[config.mk]
export PLATFORM = asap7
export DESIGN_NAME = reg_file_sb_flat
export DESIGN_NICKNAME = d
export VERILOG_FILES = /design/src/rtl/reg_file_sb_if.sv /design/src/rtl/reg_file_sb.sv /design/src/flat_wrapper.sv
export SDC_FILE = /design/constraint.sdc
export NUM_CORES = 1
export LEC_CHECK = 0
export BUFFER_PORTS_ARGS = -buffer_cell BUFx4_ASAP7_75t_R
export CAP_MARGIN = 5
export CORE_ASPECT_RATIO = 0.75
export CORE_UTILIZATION = 40
export CORNER = WC
export DETAILED_ROUTE_END_ITERATION = 16
export PLACE_DENSITY = 0.56
export SYNTH_ARGS = -nofsm -noshare
export SYNTH_HDL_FRONTEND = slang
export SYNTH_SLANG_ARGS = --single-unit
[constraint.sdc]
# times in ps, capacitances in fF
create_clock -name I_clk -period 2170 [get_ports I_clk]
set_input_delay 217 -clock I_clk [delete_from_list [all_inputs] [get_ports I_clk]]
set_output_delay 217 -clock I_clk [all_outputs]
set_load 10 [all_outputs]
[src/rtl/reg_file_sb_if.sv]
// reg_file_sb_if
//   Bus bundle between decode/writeback (master) and the register file (slave).
//   Inputs to the register file:
//     I_en                block enable
//     I_re, I_selA/B      read request and read selects
//     I_we, I_selD/dataD  writeback enable, destination and data
//     I_rsv, I_selR       destination reservation and its select
//   Outputs from the register file:
//     O_dataA/B           registered read data
//     O_valid             read data updated on the last falling edge
//     O_hazA/B            source was pending when read
//     O_busy              pending-write bitmap, one bit per register
interface reg_file_sb_if #(
   parameter int DATA_W = 16,
   parameter int ADDR_W = 3
);
   localparam int NUM_REGS = 2**ADDR_W;

   logic                I_en;
   logic                I_re;
   logic [ADDR_W-1:0]   I_selA;
   logic [ADDR_W-1:0]   I_selB;
   logic                I_we;
   logic [ADDR_W-1:0]   I_selD;
   logic [DATA_W-1:0]   I_dataD;
   logic                I_rsv;
   logic [ADDR_W-1:0]   I_selR;
   logic [DATA_W-1:0]   O_dataA;
   logic [DATA_W-1:0]   O_dataB;
   logic                O_valid;
   logic                O_hazA;
   logic                O_hazB;
   logic [NUM_REGS-1:0] O_busy;

   modport master (
      output I_en, I_re, I_selA, I_selB, I_we, I_selD, I_dataD, I_rsv, I_selR,
      input  O_dataA, O_dataB, O_valid, O_hazA, O_hazB, O_busy
   );

   modport slave (
      input  I_en, I_re, I_selA, I_selB, I_we, I_selD, I_dataD, I_rsv, I_selR,
      output O_dataA, O_dataB, O_valid, O_hazA, O_hazB, O_busy
   );
endinterface

[src/rtl/reg_file_sb.sv]
// reg_file_sb
//   2-read/1-write register file with write-first bypass, optional hardwired
//   zero R0 and a per-register pending-write scoreboard. All state changes on
//   the FALLING edge of I_clk; I_rst is asynchronous active-high.
//   Ports:
//     I_clk  clock (falling-edge active)
//     I_rst  asynchronous reset, clears registers, scoreboard and outputs
//     bus    reg_file_sb_if.slave: read/write/reserve requests in,
//            read data, valid, hazard flags and busy bitmap out
module reg_file_sb #(
   parameter int DATA_W  = 16,
   parameter int ADDR_W  = 3,
   parameter int ZERO_R0 = 0
) (
   input logic           I_clk,
   input logic           I_rst,
   reg_file_sb_if.slave  bus
);
   localparam int unsigned NUM_REGS = 2**ADDR_W;

   logic [DATA_W-1:0]   regs [NUM_REGS];
   logic [NUM_REGS-1:0] pend;
   logic [NUM_REGS-1:0] set_v;
   logic [NUM_REGS-1:0] clr_v;
   logic                wr_ok;
   logic                zero_a, zero_b;
   logic                byp_a, byp_b;
   logic [DATA_W-1:0]   data_a_nxt, data_b_nxt;
   logic                haz_a_nxt, haz_b_nxt;

   // A write to R0 is dropped entirely when R0 is hardwired, so it neither
   // updates storage nor acts as a bypass source.
   always_comb begin
      wr_ok = bus.I_we && !((ZERO_R0 != 0) && (bus.I_selD == '0));
   end

   // Scoreboard set/clear decode. Reservations of a hardwired R0 are ignored.
   always_comb begin
      set_v = '0;
      clr_v = '0;
      for (int unsigned i = 0; i < NUM_REGS; i++) begin
         set_v[i] = bus.I_rsv && (bus.I_selR == i[ADDR_W-1:0]) &&
                    !((ZERO_R0 != 0) && (i == 0));
         clr_v[i] = wr_ok && (bus.I_selD == i[ADDR_W-1:0]);
      end
   end

   // Read ports: hardwired zero beats bypass, bypass beats storage.
   // A same-edge write clears the hazard since the bypass supplies the data;
   // a same-edge reservation is ignored here because the read precedes it.
   always_comb begin
      zero_a = (ZERO_R0 != 0) && (bus.I_selA == '0);
      zero_b = (ZERO_R0 != 0) && (bus.I_selB == '0);
      byp_a  = wr_ok && (bus.I_selD == bus.I_selA);
      byp_b  = wr_ok && (bus.I_selD == bus.I_selB);

      if (zero_a)     data_a_nxt = '0;
      else if (byp_a) data_a_nxt = bus.I_dataD;
      else            data_a_nxt = regs[bus.I_selA];

      if (zero_b)     data_b_nxt = '0;
      else if (byp_b) data_b_nxt = bus.I_dataD;
      else            data_b_nxt = regs[bus.I_selB];

      haz_a_nxt = !zero_a && pend[bus.I_selA] && !clr_v[bus.I_selA];
      haz_b_nxt = !zero_b && pend[bus.I_selB] && !clr_v[bus.I_selB];
   end

   always_ff @(negedge I_clk or posedge I_rst) begin
      if (I_rst) begin
         for (int unsigned i = 0; i < NUM_REGS; i++) begin
            regs[i] <= '0;
         end
         pend        <= '0;
         bus.O_dataA <= '0;
         bus.O_dataB <= '0;
         bus.O_valid <= 1'b0;
         bus.O_hazA  <= 1'b0;
         bus.O_hazB  <= 1'b0;
      end else begin
         bus.O_valid <= 1'b0;
         if (bus.I_en) begin
            if (wr_ok) begin
               regs[bus.I_selD] <= bus.I_dataD;
            end
            // Set after clear: a reservation on the same edge as the write
            // belongs to a newer producer, so the register stays pending.
            pend <= (pend & ~clr_v) | set_v;
            if (bus.I_re) begin
               bus.O_dataA <= data_a_nxt;
               bus.O_dataB <= data_b_nxt;
               bus.O_hazA  <= haz_a_nxt;
               bus.O_hazB  <= haz_b_nxt;
               bus.O_valid <= 1'b1;
            end
         end
      end
   end

   assign bus.O_busy = pend;
endmodule

[src/flat_wrapper.sv]
// flat-port wrapper written by rule: the top's interface ports become plain ports
module reg_file_sb_flat 
#(
   parameter int DATA_W  = 16,
   parameter int ADDR_W  = 3,
   parameter int ZERO_R0 = 0
)
  (I_clk, I_rst, bus_I_en, bus_I_re, bus_I_selA, bus_I_selB, bus_I_we, bus_I_selD, bus_I_dataD, bus_I_rsv, bus_I_selR, bus_O_dataA, bus_O_dataB, bus_O_valid, bus_O_hazA, bus_O_hazB, bus_O_busy);
  reg_file_sb_if #(.DATA_W(DATA_W), .ADDR_W(ADDR_W)) bus_i ();
  input logic I_clk;
  input logic I_rst;
  input wire logic [$bits(bus_i.I_en)-1:0] bus_I_en;
  input wire logic [$bits(bus_i.I_re)-1:0] bus_I_re;
  input wire logic [$bits(bus_i.I_selA)-1:0] bus_I_selA;
  input wire logic [$bits(bus_i.I_selB)-1:0] bus_I_selB;
  input wire logic [$bits(bus_i.I_we)-1:0] bus_I_we;
  input wire logic [$bits(bus_i.I_selD)-1:0] bus_I_selD;
  input wire logic [$bits(bus_i.I_dataD)-1:0] bus_I_dataD;
  input wire logic [$bits(bus_i.I_rsv)-1:0] bus_I_rsv;
  input wire logic [$bits(bus_i.I_selR)-1:0] bus_I_selR;
  output wire logic [$bits(bus_i.O_dataA)-1:0] bus_O_dataA;
  output wire logic [$bits(bus_i.O_dataB)-1:0] bus_O_dataB;
  output wire logic [$bits(bus_i.O_valid)-1:0] bus_O_valid;
  output wire logic [$bits(bus_i.O_hazA)-1:0] bus_O_hazA;
  output wire logic [$bits(bus_i.O_hazB)-1:0] bus_O_hazB;
  output wire logic [$bits(bus_i.O_busy)-1:0] bus_O_busy;
  assign bus_i.I_en = bus_I_en;
  assign bus_i.I_re = bus_I_re;
  assign bus_i.I_selA = bus_I_selA;
  assign bus_i.I_selB = bus_I_selB;
  assign bus_i.I_we = bus_I_we;
  assign bus_i.I_selD = bus_I_selD;
  assign bus_i.I_dataD = bus_I_dataD;
  assign bus_i.I_rsv = bus_I_rsv;
  assign bus_i.I_selR = bus_I_selR;
  assign bus_O_dataA = bus_i.O_dataA;
  assign bus_O_dataB = bus_i.O_dataB;
  assign bus_O_valid = bus_i.O_valid;
  assign bus_O_hazA = bus_i.O_hazA;
  assign bus_O_hazB = bus_i.O_hazB;
  assign bus_O_busy = bus_i.O_busy;
  reg_file_sb #(.DATA_W(DATA_W), .ADDR_W(ADDR_W), .ZERO_R0(ZERO_R0)) u_core (.I_clk(I_clk), .I_rst(I_rst), .bus(bus_i));
endmodule
; ---- Word-level counts from Yosys, hierarchy flattened
; Index checks and enable logic that the tools add are counted.
[op_classes]
n_reduce_logical = 27
order_cmp = 6
n_mux = 21
eq_ne = 16
n_bitwise = 6
[ops]
columns = operator, n
row1 = $bwmux 128, 1
row2 = $mux 16, 7
row3 = $bmux 16 s3, 2
row4 = $demux 16 s3, 1
row5 = $eq 3x3->1 const B, 8
row6 = $logic_and 1x1->1, 21
row7 = $bmux 1 s3, 4
row8 = $eq 3x2->1 const B, 4
row9 = $ge 4x4->1 const B, 3
row10 = $not 3->4, 3
row11 = $and 8x8->8, 1
row12 = $lt 3x4->1 const B, 2
row13 = $not 8->8, 1
row14 = $or 8x8->8, 1
row15 = $eq 3x1->1 const B, 2
row16 = $eq 3x3->1, 2
row17 = $logic_not 3->1, 2
row18 = $mux 1, 6
row19 = $lt 4x1->1 const B, 1
row20 = $reduce_and 2->1, 2
row21 = $logic_not 1->1, 2
[totals]
regBits = 171
output_inout_bits = 43
inputBits = 34
wordCells = 90

; ---- Depth between registers and ports, before layout
; Gate-level depths: netlist of the first run.
[logic_depth]
ltp_word = 6
ltp_mapped = 7
depth_no_buf = 5

==> results of run 1 <==
-- flip-flops by register name, indices dropped and copies added, names as in the netlist --
signal,flops
u_core.bus.O_dataB,16
u_core.regs,128
u_core.bus.O_busy,8
u_core.bus.O_hazB,1
u_core.bus.O_valid,1
u_core.bus.O_hazA,1
u_core.bus.O_dataA,16
-- power groups by stage --
stage / combinational (W) / sequential (W) / clock, W
after floorplan: 0.0000729 / 0.000102 / 0.0000137
after global placement: 0.0000836 / 0.000105 / 0.0000137
after detailed placement: 0.0000841 / 0.000104 / 0.0000137
after CTS: 0.0000844 / 0.000104 / 0.000129
after global routing: 0.0000882 / 0.000105 / 0.000136
final: 0.0000846 / 0.000104 / 0.000128
-- cell type report --
cell class	instances	area share [%]
Clock buffer	22	3.98
Tie cell	171	4.10
Tap cell	124	1.98
Timing Repair Buffer	91	4.94
Sequential cell	171	35.5
Clock inverter	181	5.70
Inverter	83	2.05
Multi-Input combinational cell	740	41.7
-- layout by cell type, fill, tap and decap left out, types with 12 or more instances in the layout --
cell	instances
NAND2x1	251
INVx1	249
DFFASRHQNx1	171
TIEHIx1	171
OA21x2	133
AND2x2	77
BUFx4	76
AO21x1	75
AO221x1	34
OA211x2	30
AO32x1	20
AO33x2	17
OAI21x1	17
BUFx16f	16
OR3x1	12
-- how the worst max path moves through the flow --
stage | from | end | depth (start not counted)
after global placement | bus_I_selB[0] | u_core.bus.O_dataB[1] | 6
after detailed placement | bus_I_selB[0] | u_core.bus.O_dataB[1] | 6
after global routing | bus_I_selB[0] | u_core.bus.O_dataB[1] | 6
after CTS | bus_I_selB[0] | u_core.bus.O_dataB[1] | 6
after floorplan | I_rst | u_core.bus.O_busy[0] | 1
final | bus_I_selB[0] | u_core.bus.O_dataB[1] | 6
-- per-layer routing --
layer / vias to the layer above / share of wire, %
M6: 0 / 0
M3: 1017 / 43
M7: - / 0
M4: 154 / 14
M1: 4269 / -
M2: 7024 / 41
M5: 0 / 2.4
-- cell families (layout without fill, tap and decap cells) --
logic type,Yosys count,count (layout)
buffers and inverters,197,377
and+or+nand+nor,368,368
xor gates and xnor gates,12,12
other,1,171
AOI/OAI and AO/OA,360,360
DFF,171,171
-- worst register-to-register path: stages, from the launching register on --
cell and delay, ps:
DFFASRHQNx1 108, NAND2x1 26, OA21x2 38, AO32x1 46, OA31x2 47
-- stage by stage --
step	setup WS, ps	util, %	power, W	cells	hold WS, ps
after detailed placement	374	43.6	0.000202	1381	102
final	486	48.3	0.000317	1583	101
after global routing	483	48.3	0.000329	1583	106
after floorplan	46.4	-	0.000189	1279	98.6
after CTS	498	48.3	0.000317	1583	101
after global placement	375	43.6	0.000202	1381	102
==> reports/qor.csv, run 1 <==
metric;value;unit
Remaining DRCs;0;
M4 Use GR;5.04;%
Final Instance Area;182;um2
share of cells above drive strength 1;29.5;%
cell type with the highest aggregate area in the netlist;DFFASRHQNx1;
Slew @ Worst Pin;303;ps
worst r2r src;u_core.regs[47];
detailed-route wire length per cell;2.73;um
CP Max Fanout;40;
Mean Syn Cell Area;0.139;um2
Die X;24.6;um
top post-synthesis cells by count;NAND2x1, DFFASRHQNx1, OA21x2, INVx1, BUFx2;
# setup viols final;0;
CP Capture Type;register;
Cell Rows;62;
clock tree root buffer cell;BUFx8;
adder-cell share of the synthesized area;0;%
Starting Density;40.7;%
Cells after Synth;1109;
M2 GRT Util;27.8;%
hold path start;u_core.bus.O_hazB;
DR pass1 iterations;4;
xor-xnor portion of the synthesized cell area;1.26;%
Reg area;64.8;um2
CP cell instances;BUFx4 > INVx2 > BUFx2 > NAND2x1 > AO33x2 > OA31x2;
startpoint types;input port;
input/output buffers;76;
Clk pin slew, worst setup/hold paths;14;ps
Synth area leaders;DFFASRHQNx1, NAND2x1, OA21x2, AND2x2, AO21x1;
DP Area;165;um2
core area;378;um2
worst-skew pair later-pin latency;133;ps
cell area after synthesis;154;um2
RSZ-0062 raised after global routing;false;
total gr overflow;0;
DR iter-0 viols;297;
post-synthesis sequential area ratio;42.2;%
drt total wl;4330;um
first-pass GRT wire length;6330;um
count leader, synth;NAND2x1;
CTS resizes;0;
buffers and inverters on the worst path;3;
DRT M2 WL;1770;um
antenna-violating nets left;0;
Most used DFF post-synth;DFFASRHQNx1;
routed wl M4;588;um
Top delay family on crit path;buffers and inverters;
Max clock buf depth;2;
Area Growth Syn to Fin;18.7;%
internal power;0.000201;W
hold endpoint;u_core.bus.O_hazB;
PD cells;1740;nW/um2
Compound-Gate Fraction of Synth Area;27.0;%
Switching Share;35.9;%
RD Place Congestion;0.564;
Worst Path Arrival;707;ps
DR vias/cell;7.87;
simple-gate share of the synthesized area;21.3;%
Final HPWL DP;2590;um
reg2reg end;u_core.bus.O_dataB[15];
CTS tree;done;
worst reg2reg setup slack;1860;ps
share of the synthesized area in the top cell type;42.2;%
Die Area;467;um2
largest net degree at the start of global routing;70;
Ports;77;
CTS hold repair buffers;0;
outcome;finished, final reports clean;
Max stage delay on crit path;157;ps
nets@finish;1480;
ys async rst share;100;%
P_sw;0.000114;W
share of power burned in combinational logic;26.7;%
Post-CTS Setup Inserts;0;
GRT Total Usage;11.1;%
Crit-path slowest cell;INVx2;
kind of critical path;input port to register;
Flop pwr share;32.7;%
vias in the first global route;11000;
Max-cap violations;0;
Vias;12500;
grt peak-use layer;M2;
final hold vios;0;
Final Max Tran Viols;0;
chip height;19.0;um
Num CTS Buffers;17;
Inserted Diodes;0;
Total Negative Setup Slacks;0;ps
routing usage on M3;19.3;%
Critical Path RT;1193;ps
M3 WL post-DR;1870;um
Netlist cell types;36;
Hold Path Depth;2;
fillcell total;2110;
clk_skew;12.4;ps
peak supply drop;0.612;mV
Multi-input gate area;76.1;um2
htree depth;4;
reg2reg path depth;4;
largest family of logic cells by synthesized area;compound AO/OA/AOI/OAI gates;
Synth Warn #;1;
P_leak;1680;nW
HP Class;register to register;
clock sinks;171;
Slew HR;5.18;%
Synth Register Bits;171;
Clock power frac;40.5;%
No activity file was read; power rests on OpenSTA's default activity.
==> run 2, diff against run 1 <==
clock period = 1720 ps   (was 2170 ps; I/O delays follow)
==> run 2 against run 1 <==
First-iteration DRC count shrank 0.67%. Via count shrank 1.5%. Worst hold slack gained 1.5 ps. Count of clock-buffer cells in the layout shrank 1. Register-to-register slack lost 450 ps. Power grew 22%. Wire length shrank 1.5%. Critical path type unchanged. Largest cell class unchanged.
==> reports/qor.csv, run 2 (synthesized netlist as in run 1, its figures left out) <==
metric;value;unit
outcome;finished, final reports clean;
# setup viols final;0;
total gr overflow;0;
Remaining DRCs;0;
grt peak-use layer;M2;
kind of critical path;input port to register;
htree depth;4;
vias in the first global route;10800;
Max-cap violations;0;
hold path start;u_core.bus.O_hazA;
most common cell after layout, fill and taps aside;NAND2x1;
Area Growth Syn to Fin;17.5;%
DR vias/cell;7.74;
first-pass GRT wire length;6240;um
clk_skew;13.4;ps
largest net degree at the start of global routing;84;
Max stage delay on crit path;133;ps
Cell Rows;62;
Crit-path slowest cell;INVx3;
antenna-violating nets left;0;
peak supply drop;0.714;mV
Worst Setup SP;bus_I_selA[1];
DR pass1 iterations;4;
DR iter-0 viols;295;
Hold Path Depth;2;
Post-CTS Setup Inserts;0;
Final HPWL DP;2590;um
DP Area;165;um2
clock tree root buffer cell;BUFx8;
Final Instance Area;181;um2
CTS resizes;0;
Slew @ Worst Pin;285;ps
Slew HR;11.0;%
Total Negative Setup Slacks;0;ps
P_leak;1660;nW
Ports;77;
routing usage on M3;18.3;%
worst r2r src;u_core.regs[47];
Worst Path Arrival;613;ps
CP Max Fanout;51;
final hold vios;0;
nets@finish;1482;
Max clock buf depth;2;
worst-skew pair later-pin latency;134;ps
biggest regs;u_core.regs: 128 flops, u_core.bus.O_dataA: 16 flops, u_core.bus.O_dataB: 16 flops;
Starting Density;40.7;%
CTS tree;done;
share of cells above drive strength 1;29.5;%
GRT Total Usage;11.0;%
drt total wl;4260;um
Die X;24.6;um
RSZ-0062 raised after global routing;false;
Largest register FFs;128;
reg2reg path depth;4;
Clk pin slew, worst setup/hold paths;14;ps
reg2reg end;u_core.bus.O_dataB[15];
RD Place Congestion;0.560;
CTS hold repair buffers;0;
final std cells w/o fill;1585;
M2 GRT Util;28.0;%
hold endpoint;u_core.bus.O_hazA;
placed cells;1383;
HP Class;register to register;
worst reg2reg setup slack;1415;ps
Critical Path RT;943;ps
core area;378;um2
detailed-route wire length per cell;2.69;um
CP Capture Type;register;
Final Max Tran Viols;0;
Biggest register;u_core.regs;
PD cells;2130;nW/um2
clock sinks;171;
CP cell instances;BUFx4 > INVx3 > BUFx2 > NAND2x1 > AO33x2 > OA31x2;
chip height;19.0;um
startpoint types;input port;
Vias;12300;
Die Area;467;um2
M4 Use GR;5.40;%
Inserted Diodes;0;
input/output buffers;76;
Num CTS Buffers;17;
most frequent cells in the layout;NAND2x1, INVx1, DFFASRHQNx1, TIEHIx1, OA21x2;
[run 2: cell types whose count changed in the layout (fill, tap and decap cells not counted), sizes merged]
cell	previous run	this run
BUF	113	114
CKINVDC	8	2
INV	256	263
[run 2: how the worst max path moves through the flow]
stage	end	slack, ps	depth (start not counted)
floorplan	u_core.bus.O_busy[0]	291	1
global placement	u_core.bus.O_dataA[8]	225	6
detailed placement	u_core.bus.O_dataA[7]	221	6
CTS	u_core.bus.O_dataA[8]	344	6
global route	u_core.bus.O_dataA[8]	329	6
finish	u_core.bus.O_dataA[8]	331	6
[run 2: cell type report]
cell class	count	area, um2
Inverter	83	3.78
Clock inverter	182	8.81
Timing Repair Buffer	93	9.33
Tap cell	124	3.62
Tie cell	171	7.48
Fill cell	2077	197
Sequential cell	171	64.8
Multi-Input combinational cell	740	76.1
Clock buffer	21	6.59
[run 2: through the flow]
step	power [W]	worst slack [ps]	hold slack [ps]	util [%]
floorplan	0.000237	291	98.6	-
global placement	0.000254	225	102	43.7
detailed placement	0.000254	221	103	43.7
CTS	0.000386	344	102	47.8
global route	0.000402	329	107	47.8
finish	0.000385	331	102	47.8
[run 2: where the power goes]
group	internal [W]	switching, W	leakage (nW)
clock	0.0000813	0.0000666	219
sequential	0.000111	0.0000189	463
combinational	0.0000525	0.0000528	983
total	0.000245	0.000138	1660
[run 2: metal layers]
metal,up-vias,wire (um)
M4,137,555
M3,926,1810
M6,0,0
M2,6935,1810
M5,0,91
M7,-,0
M1,4273,-
[run 2: worst max-delay path, delay by kind of cell]
family	cells	cell delay [ps]
buffers and inverters	3	313
AOI/OAI and AO/OA	2	88
and+or+nand+nor	1	29
==> run 3, diff against run 2 <==
PLACE_DENSITY = 0.58   (was 0.56)
clock period = 1261 ps   (was 1720 ps; I/O delays follow)
==> run 3 against run 2 <==
Worst hold slack improved by 0.58 ps. Critical path depth decreased by 4. Via count decreased by 0.68%. Critical path type is now register to primary output.
==> reports/qor.csv, run 3 (synthesized netlist as in run 1, its figures left out) <==
metric;value;unit
worst slack, placed;97.3;ps
clock sinks;171;
largest net degree at the start of global routing;65;
P_leak;1710;nW
worst-skew pair later-pin latency;133;ps
Die Area;467;um2
Flop pwr share;33.1;%
Total Negative Setup Slacks;0;ps
# setup viols final;0;
Slew HR;20.7;%
Cell Rows;62;
htree depth;4;
CTS resizes;0;
M3 WL post-DR;1800;um
Final HPWL DP;2650;um
kind of critical path;register to primary output;
Top delay family on crit path;flip-flops;
Num CTS Buffers;17;
input/output buffers;76;
Biggest register;u_core.regs;
biggest regs;u_core.regs: 128 flops, u_core.bus.O_dataA: 16 flops, u_core.bus.O_dataB: 16 flops;
GRT Total Usage;10.7;%
vias in the first global route;10900;
Largest register FFs;128;
Clock power frac;39.9;%
CP Capture Type;primary output;
reg2reg end;u_core.bus.O_dataB[11];
Die X;24.6;um
Remaining DRCs;0;
startpoint types;register;
share of cells above drive strength 1;30.0;%
routed wl M4;559;um
final core occ;48.3;%
final std cells w/o fill;1595;
first-pass GRT wire length;6170;um
antenna-violating nets left;0;
DR vias/cell;7.64;
Crit-path slowest cell;DFFASRHQNx1;
Max-cap violations;0;
Worst Setup SP;u_core.bus.O_busy[1];
Max stage delay on crit path;107;ps
DRT M2 WL;1720;um
DR iter-0 viols;417;
clk_skew;11.8;ps
Post-CTS Setup Inserts;0;
RD Place Congestion;0.561;
Final Max Tran Viols;0;
share of power burned in combinational logic;27.0;%
CP Max Fanout;3;
Slew @ Worst Pin;254;ps
outcome;finished, final reports clean;
nets@finish;1494;
Critical Path RT;1135;ps
HP Class;register to register;
fillcell total;1999;
placed cells;1395;
internal power;0.000347;W
final hold vios;0;
peak supply drop;1.11;mV
most frequent cells in the layout;NAND2x1, INVx1, DFFASRHQNx1, TIEHIx1, OA21x2;
clock tree root buffer cell;BUFx8;
PD cells;2950;nW/um2
Inserted Diodes;0;
worst reg2reg setup slack;953;ps
reg2reg path depth;4;
Area Growth Syn to Fin;18.9;%
detailed-route wire length per cell;2.63;um
Ports;77;
Hold Path Depth;2;
RSZ-0062 raised after global routing;false;
Vias;12200;
Clk pin slew, worst setup/hold paths;14;ps
hold endpoint;u_core.bus.O_hazA;
P_sw;0.000190;W
CP cell instances;INVx1 > BUFx4;
chip height;19.0;um
Switching Share;35.3;%
Starting Density;40.7;%
Max clock buf depth;2;
drt total wl;4200;um
most common cell after layout, fill and taps aside;NAND2x1;
CTS hold repair buffers;0;
hold path start;u_core.bus.O_hazA;
total gr overflow;0;
CTS tree;done;
worst r2r src;u_core.regs[43];
final setup margin;178;ps
DR pass1 iterations;4;
core area;378;um2
buffers and inverters on the worst path;2;
Worst Path Arrival;957;ps
run 3: changes by cell type in the layout (fill, tap and decap cells not counted):
cell / change
BUFx6f: +7
BUFx3: +5
INVx3: -5
BUFx2: +4
BUFx5: -4
BUFx24: +2
CKINVDCx6p67: +1
run 3: how the worst max path moves through the flow:
stage | end | cells after the start | slack, ps
floorplan | u_core.bus.O_busy[0] | 1 | 108
global route | bus_O_busy[5] | 2 | 165
CTS | bus_O_busy[5] | 2 | 172
finish | bus_O_busy[1] | 2 | 178
detailed placement | u_core.bus.O_dataA[14] | 6 | 97
global placement | u_core.bus.O_dataA[9] | 6 | 102
run 3: worst min-delay path, cell delays in order (launching register included):
cell and delay, ps:
DFFASRHQNx1 75, INVx1 17, AO32x1 31
run 3: power groups by stage:
stage               registers (W)  logic [W]  clock network, W
floorplan                0.000175   0.000125         0.0000235
global placement         0.000180   0.000143         0.0000235
detailed placement       0.000179   0.000144         0.0000235
CTS                      0.000178   0.000145          0.000216
global route             0.000180   0.000151          0.000229
finish                   0.000178   0.000145          0.000215
run 3: metal layers:
layer | part of all wire (%) | global-route usage [%] | vias up
M1 | - | - | 4296
M2 | 41 | 26.7 | 6798
M3 | 43 | 18.2 | 958
M4 | 13 | 5.27 | 135
M5 | 2.8 | 3.23 | 0
M6 | 0 | 0 | 0
M7 | 0 | 0 | -
run 3: stage by stage:
step | area [um2] | power [W] | hold WS, ps
5_1_grt | 183 | 0.000559 | 106
3_3_place_gp | 166 | 0.000347 | 101
2_1_floorplan | 161 | 0.000323 | 98.6
4_1_cts | 183 | 0.000539 | 103
3_5_place_dp | 166 | 0.000347 | 102
6_report | 183 | 0.000538 | 103
run 3: cell type report:
| cell class | count | area, um2 | area share, % |
|---|---|---|---|
| clock buffers | 23 | 7.46 | 4.09 |
| clock inverters | 178 | 8.79 | 4.81 |
| inverters | 83 | 3.78 | 2.07 |
| multi-input cells | 740 | 76.1 | 41.7 |
| flip-flops and latches | 171 | 64.8 | 35.5 |
| well taps | 124 | 3.62 | 1.98 |
| tie cells | 171 | 7.48 | 4.09 |
| repair buffers | 105 | 10.6 | 5.81 |
